File: config.mk
export PLATFORM = asap7
export DESIGN_NAME = motor_iface_translator_filtered_flat
export DESIGN_NICKNAME = d
export VERILOG_FILES = /design/src/rtl/motor_iface_translator_filtered_if.sv /design/src/rtl/motor_iface_translator_filtered.sv /design/src/flat_wrapper.sv
export SDC_FILE = /design/constraint.sdc
export NUM_CORES = 1
export LEC_CHECK = 0
export ABC_AREA = 1
export BUFFER_PORTS_ARGS = -buffer_cell BUFx2_ASAP7_75t_R
export CAP_MARGIN = 20
export CORE_MARGIN = 1
export CORE_UTILIZATION = 50
export CORNER = TC
export DETAILED_ROUTE_END_ITERATION = 8
export HOLD_SLACK_MARGIN = 5.0
export PLACE_DENSITY = 0.69
export SETUP_SLACK_MARGIN = 20.0
export SYNTH_ARGS = -nofsm -noshare
export SYNTH_HDL_FRONTEND = slang
export SYNTH_SLANG_ARGS = --single-unit
File: constraint.sdc
# times in ps, capacitances in fF
create_clock -name clk_i -period 2740 [get_ports clk_i]
set_input_delay 548 -clock clk_i [delete_from_list [all_inputs] [get_ports clk_i]]
set_output_delay 548 -clock clk_i [all_outputs]
set_load 1 [all_outputs]
File: src/rtl/motor_iface_translator_filtered_if.sv
// Pin-level and structured per-motor signal bundle for the motor interface translator.
// The controller side (master) drives the raw pins and control records; the translator (slave) drives the results.
interface motor_iface_translator_filtered_if #(
  parameter int N_MOTORS = 16
);
  logic [N_MOTORS-1:0] pl_pfail_i;
  logic [N_MOTORS-1:0] pl_sw_outa_i;
  logic [N_MOTORS-1:0] pl_sw_outb_i;
  logic [N_MOTORS-1:0] step_boost_i;
  logic [N_MOTORS-1:0] step_dir_i;
  logic [N_MOTORS-1:0] step_deactivate_i;
  logic [N_MOTORS-1:0] step_out_i;
  logic [N_MOTORS-1:0] motor_enable_mask_i;
  logic [N_MOTORS-1:0] pfail_clear_i;
  logic [N_MOTORS-1:0] pl_boost_o;
  logic [N_MOTORS-1:0] pl_dir_o;
  logic [N_MOTORS-1:0] pl_en_o;
  logic [N_MOTORS-1:0] pl_clk_o;
  logic [N_MOTORS-1:0] oh_o;
  logic [N_MOTORS-1:0] step_pfail_o;
  logic [N_MOTORS-1:0] raw_switches_a_o;
  logic [N_MOTORS-1:0] raw_switches_b_o;
  logic [N_MOTORS-1:0] sw_change_o;

  modport master (
    output pl_pfail_i, pl_sw_outa_i, pl_sw_outb_i,
    output step_boost_i, step_dir_i, step_deactivate_i, step_out_i,
    output motor_enable_mask_i, pfail_clear_i,
    input  pl_boost_o, pl_dir_o, pl_en_o, pl_clk_o, oh_o, step_pfail_o,
    input  raw_switches_a_o, raw_switches_b_o, sw_change_o
  );

  modport slave (
    input  pl_pfail_i, pl_sw_outa_i, pl_sw_outb_i,
    input  step_boost_i, step_dir_i, step_deactivate_i, step_out_i,
    input  motor_enable_mask_i, pfail_clear_i,
    output pl_boost_o, pl_dir_o, pl_en_o, pl_clk_o, oh_o, step_pfail_o,
    output raw_switches_a_o, raw_switches_b_o, sw_change_o
  );
endinterface

File: src/rtl/motor_iface_translator_filtered.sv
// Motor pin-level <-> structured record translator: synchronises driver feedback, debounces switches,
// latches power-fail and registers driver controls with a safe-state override.
module motor_iface_translator_filtered #(
  parameter int N_MOTORS             = 16,
  parameter int DEBOUNCE_CYCLES      = 1000,
  parameter bit AUTO_DISABLE_ON_FAIL = 1'b1
) (
  input logic                        clk_i,
  input logic                        rst_i,
  motor_iface_translator_filtered_if.slave bus
);

  localparam int NSW = 2 * N_MOTORS;

  // Switches are handled as one vector: bits [N-1:0] are switch A, [2N-1:N] are switch B.
  logic [NSW-1:0]      sw_s1_q, sw_s1_d, sw_s2_q, sw_s2_d;
  logic [N_MOTORS-1:0] pfail_s1_q, pfail_s1_d, pfail_s2_q, pfail_s2_d;
  logic [N_MOTORS-1:0] pfail_q, pfail_d;
  logic [N_MOTORS-1:0] sw_change_q, sw_change_d;
  logic [N_MOTORS-1:0] pl_boost_q, pl_boost_d, pl_dir_q, pl_dir_d;
  logic [N_MOTORS-1:0] pl_en_q, pl_en_d, pl_clk_q, pl_clk_d;
  logic [N_MOTORS-1:0] disable_c;
  logic [NSW-1:0]      sw_stable, sw_stable_nxt, sw_diff;

  generate
    if (DEBOUNCE_CYCLES == 0) begin : g_bypass
      // The second synchroniser stage is the accepted value; its next value is the first stage.
      assign sw_stable     = sw_s2_q;
      assign sw_stable_nxt = sw_s1_q;
    end else begin : g_debounce
      localparam int CW = $clog2(DEBOUNCE_CYCLES + 1);
      localparam logic [CW-1:0] CNT_LAST = CW'(DEBOUNCE_CYCLES - 1);

      logic [CW-1:0]  cnt_q [NSW];
      logic [CW-1:0]  cnt_d [NSW];
      logic [NSW-1:0] stable_q, stable_d;

      always_comb begin
        // NOTE: every combinational output gets a default before any branch, so no latch is inferred.
        stable_d = stable_q;
        for (int k = 0; k < NSW; k++) begin
          cnt_d[k] = '0;
          if (sw_s2_q[k] != stable_q[k]) begin
            if (cnt_q[k] == CNT_LAST) stable_d[k] = sw_s2_q[k];
            else                      cnt_d[k]    = cnt_q[k] + 1'b1;
          end
        end
      end

      always_ff @(posedge clk_i or posedge rst_i) begin
        if (rst_i) begin
          stable_q <= '0;
          // NOTE: the counter array is control state, not storage, so it is reset along with everything else.
          for (int k = 0; k < NSW; k++) cnt_q[k] <= '0;
        end else begin
          // NOTE: sequential state uses non-blocking assignments so all flops update from pre-edge values.
          stable_q <= stable_d;
          for (int k = 0; k < NSW; k++) cnt_q[k] <= cnt_d[k];
        end
      end

      assign sw_stable     = stable_q;
      assign sw_stable_nxt = stable_d;
    end
  endgenerate

  assign sw_diff = sw_stable_nxt ^ sw_stable;

  always_comb begin
    sw_s1_d    = {bus.pl_sw_outb_i, bus.pl_sw_outa_i};
    sw_s2_d    = sw_s1_q;
    pfail_s1_d = bus.pl_pfail_i;
    pfail_s2_d = pfail_s1_q;

    // Set dominates clear: a still-present synced fail re-asserts the latch.
    pfail_d = pfail_s2_q | (pfail_q & ~bus.pfail_clear_i);

    // Pulse appears together with the newly accepted switch value.
    sw_change_d = sw_diff[N_MOTORS-1:0] | sw_diff[NSW-1:N_MOTORS];

    disable_c = bus.step_deactivate_i | ~bus.motor_enable_mask_i
              | ({N_MOTORS{AUTO_DISABLE_ON_FAIL}} & pfail_q);
    pl_en_d    = disable_c;
    pl_clk_d   = bus.step_out_i & ~disable_c;
    pl_dir_d   = bus.step_dir_i;
    pl_boost_d = bus.step_boost_i;
  end

  always_ff @(posedge clk_i or posedge rst_i) begin
    if (rst_i) begin
      sw_s1_q     <= '0;
      sw_s2_q     <= '0;
      pfail_s1_q  <= '0;
      pfail_s2_q  <= '0;
      pfail_q     <= '0;
      sw_change_q <= '0;
      pl_en_q     <= '1;
      pl_clk_q    <= '0;
      pl_dir_q    <= '0;
      pl_boost_q  <= '0;
    end else begin
      sw_s1_q     <= sw_s1_d;
      sw_s2_q     <= sw_s2_d;
      pfail_s1_q  <= pfail_s1_d;
      pfail_s2_q  <= pfail_s2_d;
      pfail_q     <= pfail_d;
      sw_change_q <= sw_change_d;
      pl_en_q     <= pl_en_d;
      pl_clk_q    <= pl_clk_d;
      pl_dir_q    <= pl_dir_d;
      pl_boost_q  <= pl_boost_d;
    end
  end

  assign bus.pl_boost_o       = pl_boost_q;
  assign bus.pl_dir_o         = pl_dir_q;
  assign bus.pl_en_o          = pl_en_q;
  assign bus.pl_clk_o         = pl_clk_q;
  assign bus.oh_o             = '0;
  assign bus.step_pfail_o     = pfail_q;
  assign bus.raw_switches_a_o = sw_stable[N_MOTORS-1:0];
  assign bus.raw_switches_b_o = sw_stable[NSW-1:N_MOTORS];
  assign bus.sw_change_o      = sw_change_q;

endmodule

File: src/flat_wrapper.sv
// flat-port wrapper written by rule: the top's interface ports become plain ports
module motor_iface_translator_filtered_flat 
#(
  parameter int N_MOTORS             = 16,
  parameter int DEBOUNCE_CYCLES      = 1000,
  parameter bit AUTO_DISABLE_ON_FAIL = 1'b1
)
  (clk_i, rst_i, bus_pl_pfail_i, bus_pl_sw_outa_i, bus_pl_sw_outb_i, bus_step_boost_i, bus_step_dir_i, bus_step_deactivate_i, bus_step_out_i, bus_motor_enable_mask_i, bus_pfail_clear_i, bus_pl_boost_o, bus_pl_dir_o, bus_pl_en_o, bus_pl_clk_o, bus_oh_o, bus_step_pfail_o, bus_raw_switches_a_o, bus_raw_switches_b_o, bus_sw_change_o);
  motor_iface_translator_filtered_if #(.N_MOTORS(N_MOTORS)) bus_i ();
  input logic clk_i;
  input logic rst_i;
  input wire logic [$bits(bus_i.pl_pfail_i)-1:0] bus_pl_pfail_i;
  input wire logic [$bits(bus_i.pl_sw_outa_i)-1:0] bus_pl_sw_outa_i;
  input wire logic [$bits(bus_i.pl_sw_outb_i)-1:0] bus_pl_sw_outb_i;
  input wire logic [$bits(bus_i.step_boost_i)-1:0] bus_step_boost_i;
  input wire logic [$bits(bus_i.step_dir_i)-1:0] bus_step_dir_i;
  input wire logic [$bits(bus_i.step_deactivate_i)-1:0] bus_step_deactivate_i;
  input wire logic [$bits(bus_i.step_out_i)-1:0] bus_step_out_i;
  input wire logic [$bits(bus_i.motor_enable_mask_i)-1:0] bus_motor_enable_mask_i;
  input wire logic [$bits(bus_i.pfail_clear_i)-1:0] bus_pfail_clear_i;
  output wire logic [$bits(bus_i.pl_boost_o)-1:0] bus_pl_boost_o;
  output wire logic [$bits(bus_i.pl_dir_o)-1:0] bus_pl_dir_o;
  output wire logic [$bits(bus_i.pl_en_o)-1:0] bus_pl_en_o;
  output wire logic [$bits(bus_i.pl_clk_o)-1:0] bus_pl_clk_o;
  output wire logic [$bits(bus_i.oh_o)-1:0] bus_oh_o;
  output wire logic [$bits(bus_i.step_pfail_o)-1:0] bus_step_pfail_o;
  output wire logic [$bits(bus_i.raw_switches_a_o)-1:0] bus_raw_switches_a_o;
  output wire logic [$bits(bus_i.raw_switches_b_o)-1:0] bus_raw_switches_b_o;
  output wire logic [$bits(bus_i.sw_change_o)-1:0] bus_sw_change_o;
  assign bus_i.pl_pfail_i = bus_pl_pfail_i;
  assign bus_i.pl_sw_outa_i = bus_pl_sw_outa_i;
  assign bus_i.pl_sw_outb_i = bus_pl_sw_outb_i;
  assign bus_i.step_boost_i = bus_step_boost_i;
  assign bus_i.step_dir_i = bus_step_dir_i;
  assign bus_i.step_deactivate_i = bus_step_deactivate_i;
  assign bus_i.step_out_i = bus_step_out_i;
  assign bus_i.motor_enable_mask_i = bus_motor_enable_mask_i;
  assign bus_i.pfail_clear_i = bus_pfail_clear_i;
  assign bus_pl_boost_o = bus_i.pl_boost_o;
  assign bus_pl_dir_o = bus_i.pl_dir_o;
  assign bus_pl_en_o = bus_i.pl_en_o;
  assign bus_pl_clk_o = bus_i.pl_clk_o;
  assign bus_oh_o = bus_i.oh_o;
  assign bus_step_pfail_o = bus_i.step_pfail_o;
  assign bus_raw_switches_a_o = bus_i.raw_switches_a_o;
  assign bus_raw_switches_b_o = bus_i.raw_switches_b_o;
  assign bus_sw_change_o = bus_i.sw_change_o;
  motor_iface_translator_filtered #(.N_MOTORS(N_MOTORS), .DEBOUNCE_CYCLES(DEBOUNCE_CYCLES), .AUTO_DISABLE_ON_FAIL(AUTO_DISABLE_ON_FAIL)) u_core (.clk_i(clk_i), .rst_i(rst_i), .bus(bus_i));
endmodule
* After elaboration in Yosys (flattened, before gate mapping)
Cells that the tools add are included.
** Storage, ports and cells
- Output and inout bits :: 144
- Memories kept :: 0
- Logic and storage cells :: 277
- Register bits after elaboration :: 544
- Bits of input ports :: 146
- Memory bits (writable) :: 0
- Bits in read-only memories :: 0
- Latch bits :: 0
** Cells by class
- $lt $le $gt $ge :: 0
- Reduce and logical (&&, ||, !) cells :: 0
- Div/mod/pow operators :: 0
- Equal/unequal tests :: 64
- Bitwise gates (word level) :: 10
- $add $sub $neg :: 32
- Shift-type cells :: 0
- Multiply operators :: 0
- Mux-type cells :: 128
** Operator list (count)
- 10-bit two-way mux :: 64
- 10-bit by 1-bit adder with 10-bit output (second input constant) :: 32
- 10-bit equality test (second input constant) :: 32
- 1-bit two-way mux :: 64
- 16-bit bitwise OR :: 4
- 16-bit inverter :: 3
- 16-bit bitwise AND :: 2
- 1-bit != test :: 32
- 32-bit XOR :: 1

* Longest topological paths before layout
Gate-level depths: netlist (run 1).
- Depth in word-level cells :: 5
- Mapped depth :: 7
- Depth with buffers taken out :: 7

* Least setup slack after synthesis (run 1)
No wires, ideal clock.
- Path kind :: reg2out
- From :: register u_core.g_debounce.stable_q[12]
- To :: output port bus_raw_switches_a_o[12]
- Stages on the path, launching flop included :: 2
- Arrival time :: 78.7 ps
- Setup slack :: 2113.3 ps
- Data required time :: 2192.0 ps
- Buffers on the path :: 0
- Cells stage by stage :: DFFASRHQNx1 INVx1
** RTL lines
- from (decl) :: line motor_iface_translator_filtered.sv:36 : logic [NSW-1:0] stable_q, stable_d;
- from (signal assigned) :: line motor_iface_translator_filtered.sv:57 : stable_q <= stable_d;
- to (decl) :: line flat_wrapper.sv:27 : output wire logic [$bits(bus_i.raw_switches_a_o)-1:0] bus_raw_switches_a_o;
No word-level cell between the ends.

==> results.json, run 1 <==
{
  "status": "complete, but fails checks",
  "violations": "max-slew violations",
  "path_delay_family": "buffers and inverters",
  "rrSetupSlack_ps": 2488,
  "path_clk_slew_ps": 19,
  "ys_seq_area_share_pct": 54.3,
  "initial_core_util_pct": 50.7,
  "dp_hpwl_um": 4380,
  "synth_cell_type_count": 29,
  "yosysWarnings": 1,
  "track_usage_pct": 8.12,
  "min_from": "u_core.pfail_s1_q[11]$_DFF_PP0_",
  "ant_nets": 0,
  "dr_wl_m4_um": 499,
  "rows": 101,
  "maxSlewHeadroom_pct": -68.7,
  "cts.sinks": 544,
  "leakagePower_nw": 281,
  "utilization_pct": 59.2,
  "crit_buf_inv": 5,
  "avgViaCountPerCell": 6.17,
  "rr_startpoint": "u_core.g_debounce.cnt_q[204]$_DFF_PP0_",
  "wl_m2_um": 2140,
  "root_buffer": "BUFx8",
  "cts_buffers": 30,
  "seq_area_um2": 206,
  "path_max_fanout": 153,
  "cp_cell_sequence": "BUFx2 -> INVx4 -> BUFx10 -> BUFx6f -> BUFx3",
  "tritoncts": "done",
  "skew_ps": 11.3,
  "drive_above_1_share_pct": 18.6,
  "finalCritPeriodShare_pct": 35.6,
  "worstHoldPathCells": 1,
  "first_pass_iters": 4,
  "slew_violations": 99,
  "grt_pass1_vias": 21967,
  "die-area_um2": 874,
  "worstSkewPairLatency_ps": 104,
  "hold_end": "u_core.pfail_s2_q[11]$_DFF_PP0_",
  "dieWidth_um": 29.6,
  "irDropWorstVdd_mv": 0.938,
  "die_h_um": 29.6,
  "crit_type": "input port to async pin",
  "drv_cap": 0,
  "gp_congestion": 0.551,
  "ctsLongestPathBuffers": 3,
  "tightestPinTransition_ps": 540,
  "synth_top_area_cell": "DFFASRHQNx1",
  "route.detailed.drc": 0,
  "drt_iter0_drc": 408,
  "drt_wl_total_um": 5850,
  "via_count": 22218,
  "area_growth_pct": 16.8,
  "hold_viol": 0,
  "end_kind": "async pin",
  "yosysTopAreaCellShare_pct": 54.3,
  "timing.fmax_mhz": 1020,
  "multi_input_area_um2": 148,
  "min_period_ps": 976,
  "fillers": 3732,
  "p_per_area_nw_per_um2": 824,
  "port_buffers": 273,
  "start_kind": "input port",
  "syn_avg_cell_area_um2": 0.154,
  "ios": 290,
  "fin_nets": 3468,
  "required_ps": 2861,
  "postCtsSetupBuffers": 0,
  "netlist_area_um2": 380,
  "routedWlPerCell_um": 1.62,
  "critical_path.slowest_cell": "BUFx3",
  "overflow": 0,
  "dr_wl_m3_um": 3050,
  "grt_pass1_wl_um": 9910,
  "r2r_end": "u_core.g_debounce.cnt_q[207]$_DFF_PP0_",
  "htreeDepth": 1,
  "coreArea_um2": 750,
  "grt_max_degree": 154,
  "diodes": 0,
  "ys_seq_elements": 544,
  "arrival_ps": 1098,
  "hp-class": "register to register",
  "fin_tns_setup_ps": 0,
  "reg2regPathDepth": 6,
  "ctsResizeCount": 0,
  "crit_path_max_incr_delay_ps": 114,
  "rsz0062_at_grt": "no",
  "syn-instance-count": 2473,
  "yosys-top-cells-area": "DFFASRHQNx1, NOR2x1, INVx1",
  "setup_violations": 0,
  "cts_hold_buf": 0
}
## cells in the mapped netlist, drive strengths merged
master     count
XNOR2         29
OA211         11
AOI21         96
OR3           51
NOR2         354
NAND3         80
AO31           1
DFFASRHQN    544
AND3         101
TIELO          1
AND2          31
OA21          43
OR4            6
AO21          53
NAND2        224
AND4           1
NOR3          33
TIEHI          1
INV          536
OR2           19
BUF           20
OAI21        134
OAI22          4
XOR2         100
## area by class of cell
| class | count | area share [%] |
|---|---|---|
| inverter | 536 | 5.33 |
| tap | 253 | 1.66 |
| sequential | 544 | 46.5 |
| timing repair buffer | 279 | 4.66 |
| tie | 560 | 5.52 |
| clock inverter | 16 | 0.365 |
| clock buffer | 40 | 2.52 |
| multi-input combinational | 1371 | 33.4 |
## routing by layer
layer | vias up | track usage (%) | share of wire (%)
M7 | - | 0 | 0
M6 | 0 | 0 | 0
M5 | 0 | 1.52 | 2.8
M4 | 165 | 2.23 | 8.5
M3 | 859 | 17.8 | 52
M2 | 12536 | 18.2 | 37
M1 | 8658 | - | -
## stage by stage
step	cells	total power, W	instance area, µm²	hold WS [ps]	worst slack [ps]
4_1_cts	3599	0.000369	443	39.1	1882
3_3_place_gp	3543	0.000197	431	46.6	1789
6_report	3599	0.000365	443	39.6	1764
2_1_floorplan	3031	0.000191	404	46.6	105
5_1_grt	3599	0.000378	443	39.1	1838
3_5_place_dp	3543	0.000198	431	47.0	1781
## placed cells by master, fill, tap and decap left out
master / netlist / layout
TIEHIx1: 1 / 544
OR3x1: 51 / 51
AND3x1: 101 / 101
INVx1: 529 / 528
AOI21x1: 96 / 96
BUFx16f: 0 / 28
INVx3: 2 / 9
BUFx2: 17 / 274
NAND3x1: 80 / 80
BUFx6f: 0 / 2
OA21x2: 43 / 43
AO21x1: 53 / 53
AND4x1: 1 / 1
AO31x2: 1 / 1
NOR3x1: 33 / 33
OAI22x1: 4 / 4
DFFASRHQNx1: 544 / 544
XNOR2x2: 29 / 29
BUFx10: 0 / 7
OAI21x1: 134 / 134
OA211x2: 11 / 11
NAND2x2: 37 / 37
XOR2x2: 100 / 100
NOR2x1: 346 / 346
NAND2x1: 187 / 187
BUFx3: 3 / 3
CKINVDCx6p67: 0 / 1
TIELOx1: 1 / 16
INVx4: 0 / 6
OR4x1: 6 / 6
BUFx8: 0 / 5
AND2x2: 31 / 31
OR2x2: 19 / 19
NOR2x2: 8 / 8
INVx2: 5 / 5
INVx5: 0 / 2
INVx6: 0 / 1
## state kept, by name, summed over array words and instances (netlist names)
name                        count
u_core.bus.pl_boost_o          16
u_core.bus.pl_clk_o            16
u_core.bus.pl_dir_o            16
u_core.bus.pl_en_o             16
u_core.bus.step_pfail_o        16
u_core.bus.sw_change_o         16
u_core.g_debounce.cnt_q       320
u_core.g_debounce.stable_q     32
u_core.pfail_s1_q              16
u_core.pfail_s2_q              16
u_core.sw_s1_q                 32
u_core.sw_s2_q                 32
## kinds of logic after synthesis
kind of cell	share of synthesized area, %
buf+inv	6.60
other cells	0.0230
compound gates	9.99
xor+xnor	5.45
simple gates	23.6
flops	54.3
## power by group
part	total [W]	internal, W	switching, W	leakage (nW)
registers	0.000162	0.000158	0.00000461	84.9
logic	0.0000316	0.0000102	0.0000213	177
clock network	0.000171	0.0000886	0.0000828	19.1
total	0.000365	0.000256	0.000109	281
## worst reg2reg max path, stage delays in order, from the launching register on
cell and delay [ps]:
DFFASRHQNx1 75, INVx1 26, NAND2x1 31, NOR2x1 30, NAND2x1 19, XNOR2x2 37
NOR2x1 11
## worst max path at each step
stage               start                                        to  depth (start not counted)
global route        rst_i    u_core.g_debounce.cnt_q[162]$_DFF_PP0_                          5
finish              rst_i      u_core.bus.sw_change_o[15]$_DFF_PP0_                          5
global placement    rst_i      u_core.bus.sw_change_o[15]$_DFF_PP0_                          5
detailed placement  rst_i  u_core.g_debounce.stable_q[31]$_DFF_PP0_                          5
CTS                 rst_i    u_core.g_debounce.cnt_q[162]$_DFF_PP0_                          5
floorplan           rst_i           u_core.bus.pl_en_o[0]$_DFF_PP1_                          1
Power figures use the tool's default switching activity.
==> inputs of run 2 (changes only) <==
==> constraint.sdc (replaced) <==
# times in ps, capacitances in fF
create_clock -name clk_i -period 935 [get_ports clk_i]
set_input_delay 187 -clock clk_i [delete_from_list [all_inputs] [get_ports clk_i]]
set_output_delay 187 -clock clk_i [all_outputs]
set_load 1 [all_outputs]
==> run 2 against run 1 <==
The run now ends clean. Worst hold slack worse by 2.1 ps. Non-clock buffer count down 2. Largest power group unchanged. Via count down 0.44%. First-iteration DRC count up 24%.
==> results.json, run 2 (synthesis results as in run 1) <==
{
  "p_per_area_nw_per_um2": 2440,
  "placed_cell_area_um2": 431,
  "path_delay_family": "flip-flops",
  "area_growth_pct": 16.9,
  "hold_end": "u_core.pfail_s2_q[13]$_DFF_PP0_",
  "cts_buffers": 31,
  "critical_path.slowest_cell": "DFFASRHQNx1",
  "avgViaCountPerCell": 6.15,
  "postCtsSetupBuffers": 0,
  "diodes": 0,
  "slew_violations": 0,
  "drv_cap": 0,
  "fillers": 3779,
  "port_buffers": 273,
  "maxSlewHeadroom_pct": 29.3,
  "utilization_pct": 59.2,
  "cts_hold_buf": 0,
  "die_h_um": 29.6,
  "track_usage_pct": 7.91,
  "path_clk_slew_ps": 19,
  "overflow": 0,
  "rr_startpoint": "u_core.g_debounce.cnt_q[203]$_DFF_PP0_",
  "min_period_ps": 405,
  "tritoncts": "done",
  "drive_above_1_share_pct": 18.6,
  "worst_slack_ps": 530,
  "irDropWorstVdd_mv": 2.20,
  "ctsResizeCount": 0,
  "gp_congestion": 0.549,
  "die-area_um2": 874,
  "tightestPinTransition_ps": 226,
  "coreArea_um2": 750,
  "grt_pass1_vias": 21512,
  "required_ps": 748,
  "hp-class": "register to register",
  "r2r_end": "u_core.g_debounce.cnt_q[207]$_DFF_PP0_",
  "htreeDepth": 1,
  "cts.sinks": 544,
  "crit_path_max_incr_delay_ps": 65,
  "status": "finished, final reports clean",
  "rrSetupSlack_ps": 685,
  "arrival_ps": 218,
  "route.detailed.drc": 0,
  "timing.fmax_mhz": 2470,
  "seq_area_um2": 206,
  "dp_hpwl_um": 4280,
  "rows": 101,
  "final_cell_mix": "DFFASRHQNx1, TIEHIx1, INVx1",
  "ctsLongestPathBuffers": 3,
  "rsz0062_at_grt": "no",
  "hold_viol": 0,
  "crit_type": "register to output pin",
  "min_from": "u_core.pfail_s1_q[13]$_DFF_PP0_",
  "path_max_fanout": 2,
  "fin_area_um2": 444,
  "fin_nets": 3467,
  "whs_ps": 37.5,
  "cp_cell_sequence": "INVx1 -> BUFx2",
  "largest_reg_flops": 320,
  "worstHoldPathCells": 1,
  "ios": 290,
  "ant_nets": 0,
  "grt_max_degree": 172,
  "grt_pass1_wl_um": 9680,
  "leakagePower_nw": 282,
  "worstSkewPairLatency_ps": 105,
  "startpoint": "u_core.g_debounce.stable_q[8]$_DFF_PP0_",
  "fin_tns_setup_ps": 0,
  "setup_violations": 0,
  "drt_iter0_drc": 507,
  "first_pass_iters": 4,
  "initial_core_util_pct": 50.7,
  "end_kind": "output pin",
  "pre_cts_ws_ps": 524,
  "root_buffer": "BUFx8",
  "top_register": "u_core.g_debounce.cnt_q",
  "crit_buf_inv": 2,
  "finalCritPeriodShare_pct": 43.3,
  "dieWidth_um": 29.6,
  "via_count": 22120,
  "routedWlPerCell_um": 1.59,
  "skew_ps": 11.5,
  "multi_input_area_um2": 148,
  "drt_wl_total_um": 5730,
  "reg2regPathDepth": 6,
  "start_kind": "register"
}
run 2: cell count changes in the layout (fill, tap and decap cells not counted):
cell          delta
INVx4            -3
BUFx6f           +1
INVx8            +1
BUFx10           -1
INVx3            -5
BUFx8            +4
INVx11           +1
BUFx3            -3
CKINVDCx6p67     -1
CKINVDCx10       +1
BUFx2            +5
run 2: layout make-up:
class / instances / area share, %
inverter: 536 / 5.34
clock inverter: 10 / 0.276
tie: 560 / 5.52
tap: 253 / 1.66
sequential: 544 / 46.5
clock buffer: 48 / 2.71
multi-input combinational: 1371 / 33.4
timing repair buffer: 277 / 4.63
run 2: routing by layer:
| layer | GRT usage (%) | vias to the layer above | wire length (µm) |
|---|---|---|---|
| M6 | 0 | 0 | 0 |
| M5 | 1.55 | 0 | 162 |
| M1 | - | 8657 | - |
| M2 | 17.7 | 12415 | 2090 |
| M3 | 17.3 | 872 | 2990 |
| M7 | 0 | - | 0 |
| M4 | 2.16 | 176 | 491 |
run 2: stage by stage:
step                      total power (W)  std cells
after floorplan                  0.000557       3031
after global placement           0.000577       3541
after detailed placement         0.000579       3541
after CTS                         0.00109       3599
after global routing              0.00112       3599
final                             0.00108       3599
run 2: where the power goes:
part           total (W)  switching, W  leakage [nW]  internal (W)
sequential      0.000476     0.0000135          84.9      0.000462
clock           0.000514      0.000241          19.8      0.000273
combinational  0.0000921     0.0000622           177     0.0000297
run 2: how the worst max path moves through the flow:
stage / to / slack [ps] / depth (start not counted)
final: bus_raw_switches_a_o[8] / 530 / 2
after global routing: bus_raw_switches_a_o[7] / 516 / 2
after CTS: bus_raw_switches_a_o[8] / 521 / 2
after detailed placement: u_core.bus.pl_en_o[8]$_DFF_PP1_ / 524 / 3
after global placement: u_core.bus.pl_en_o[8]$_DFF_PP1_ / 529 / 3
after floorplan: u_core.bus.pl_en_o[0]$_DFF_PP1_ / 47 / 1
run 2: worst register-to-register path, stage delays in order (launching register included):
cell and delay [ps]:
DFFASRHQNx1 81, NOR2x1 21, NAND2x1 33, NOR2x1 32, NAND2x1 19, XNOR2x2 37, NOR2x1 10
==> inputs of run 3 (changes only) <==
--- a/config.mk
+++ b/config.mk
@@ -13,7 +13,7 @@
 export CORNER = TC
 export DETAILED_ROUTE_END_ITERATION = 8
 export HOLD_SLACK_MARGIN = 5.0
-export PLACE_DENSITY = 0.69
+export PLACE_DENSITY = 0.72
 export SETUP_SLACK_MARGIN = 20.0
 export SYNTH_ARGS = -nofsm -noshare
 export SYNTH_HDL_FRONTEND = slang
==> constraint.sdc (replaced) <==
# times in ps, capacitances in fF
create_clock -name clk_i -period 350 [get_ports clk_i]
set_input_delay 70 -clock clk_i [delete_from_list [all_inputs] [get_ports clk_i]]
set_output_delay 70 -clock clk_i [all_outputs]
set_load 1 [all_outputs]
==> run 3 against run 2 <==
Largest power group unchanged. Global-route usage up 0.97 points. Sequential power rose to 2.7 times the previous value. Via count grew 8.4%. Combinational power rose to 3.5 times the previous value. Highest routed layer unchanged. Worst hold slack worse by 23 ps. Wire length rose by 11%. Largest cell class unchanged. Critical path depth unchanged. Setup slack worse by 470 ps.
==> results.json, run 3 (synthesis results as in run 1) <==
{
  "status": "finished, final reports clean",
  "worstSkewPairLatency_ps": 109,
  "dp_hpwl_um": 4420,
  "skew_ps": 16.4,
  "drt_wl_total_um": 6390,
  "highest_layer": "M5",
  "fin_nets": 3850,
  "drv_cap": 0,
  "timing.fmax_mhz": 3440,
  "ctsResizeCount": 0,
  "utilization_pct": 62.9,
  "drive_above_1_share_pct": 26.9,
  "hold_viol": 0,
  "htreeDepth": 1,
  "path_clk_slew_ps": 22,
  "ios": 290,
  "postCtsSetupBuffers": 0,
  "routedWlPerCell_um": 1.60,
  "root_buffer": "BUFx8",
  "pre_cts_ws_ps": 98.6,
  "dieWidth_um": 29.6,
  "min_period_ps": 291,
  "crit_type": "register to output pin",
  "die_h_um": 29.6,
  "startpoint": "u_core.bus.step_pfail_o[9]$_DFF_PP0_",
  "largest_reg_flops": 320,
  "fin_tns_setup_ps": 0,
  "area_growth_pct": 24.2,
  "hp-class": "input port to register",
  "final_cell_mix": "BUFx2, DFFASRHQNx1, TIEHIx1",
  "die-area_um2": 874,
  "setup_violations": 0,
  "first_pass_iters": 4,
  "start_kind": "register",
  "drt_iter0_drc": 487,
  "wl_m2_um": 2240,
  "worst_slack_ps": 59.4,
  "initial_core_util_pct": 50.7,
  "gp_congestion": 0.567,
  "rrSetupSlack_ps": 95,
  "multi_input_area_um2": 148,
  "grt_pass1_wl_um": 10800,
  "track_usage_pct": 8.88,
  "endpoint": "bus_step_pfail_o[9]",
  "irDropWorstVdd_mv": 6.25,
  "tightestPinTransition_ps": 131,
  "p_per_area_nw_per_um2": 6150,
  "dr_wl_m3_um": 3450,
  "rows": 101,
  "leakagePower_nw": 309,
  "cts.sinks": 544,
  "path_max_fanout": 2,
  "diodes": 0,
  "grt_pass1_vias": 23880,
  "tritoncts": "done",
  "reg2regPathDepth": 6,
  "rsz0062_at_grt": "no",
  "via_count": 23970,
  "arrival_ps": 221,
  "end_kind": "output pin",
  "fillers": 3445,
  "mostFrequentLayoutCell": "BUFx2",
  "cts_hold_buf": 375,
  "avgViaCountPerCell": 6.02,
  "ant_nets": 0,
  "top_register": "u_core.g_debounce.cnt_q",
  "required_ps": 280,
  "dr_wl_m4_um": 533,
  "overflow": 0,
  "coreArea_um2": 750,
  "seq_area_um2": 206,
  "maxSlewHeadroom_pct": 59.2,
  "cts_buffers": 30,
  "port_buffers": 273,
  "ctsLongestPathBuffers": 3,
  "route.detailed.drc": 0,
  "grt_max_degree": 76,
  "rr_startpoint": "u_core.g_debounce.cnt_q[203]$_DFF_PP0_",
  "finalCritPeriodShare_pct": 83.0,
  "slew_violations": 0,
  "r2r_end": "u_core.g_debounce.cnt_q[207]$_DFF_PP0_"
}
[run 3: cell count changes in the layout (fill, tap and decap cells not counted), moves of 2 or more]
cell	change
BUFx2	+374
BUFx3	+5
BUFx8	-4
BUFx6f	+3
BUFx10	-2
INVx3	+4
[run 3: cell type report]
| type | instances | share of cell area (%) |
|---|---|---|
| Sequential cell | 544 | 43.7 |
| Clock inverter | 16 | 0.362 |
| Tap cell | 253 | 1.56 |
| Multi-Input combinational cell | 1371 | 31.4 |
| Clock buffer | 40 | 2.25 |
| Timing Repair Buffer | 661 | 10.4 |
| Inverter | 536 | 5.08 |
| Tie cell | 560 | 5.19 |
[run 3: worst min-delay path by stage]
stage	from	endpoint	slack (ps)	cells past startpoint
after floorplan	u_core.pfail_s1_q[0]$_DFF_PP0_	u_core.pfail_s2_q[0]$_DFF_PP0_	47	1
after global placement	u_core.sw_s1_q[18]$_DFF_PP0_	u_core.sw_s2_q[18]$_DFF_PP0_	47	1
after detailed placement	u_core.sw_s1_q[13]$_DFF_PP0_	u_core.sw_s2_q[13]$_DFF_PP0_	47	1
after CTS	bus_pl_sw_outb_i[0]	u_core.sw_s1_q[16]$_DFF_PP0_	5	4
after global routing	bus_step_boost_i[6]	u_core.bus.pl_boost_o[6]$_DFF_PP0_	8	4
final	bus_motor_enable_mask_i[10]	u_core.bus.pl_clk_o[10]$_DFF_PP0_	14	5
[run 3: stage by stage]
stage                     hold slack [ps]  instance area, µm²  std cells  power, W
after floorplan                      46.6                 404       3031   0.00148
after global placement               46.7                 432       3550   0.00155
after detailed placement             47.0                 432       3550   0.00155
after CTS                            5.25                 472       3981   0.00292
after global routing                 8.23                 472       3981   0.00299
final                                14.3                 472       3981   0.00290
[run 3: power by group]
part	internal, W	switching [W]	leakage, nW
Sequential	0.00123	0.0000367	84.9
Clock	0.000659	0.000650	18.3
Combinational	0.000134	0.000190	206
[run 3: metal layers]
layer	up-vias	global-route usage [%]
M7	-	0
M2	13365	19.5
M5	0	1.48
M6	0	0
M4	168	2.13
M3	1015	20.1
M1	9422	-
[run 3: worst max-delay path, cell delays in order (launching register included)]
cell	delay, ps
DFFASRHQNx1	71
INVx1	21
BUFx2	23
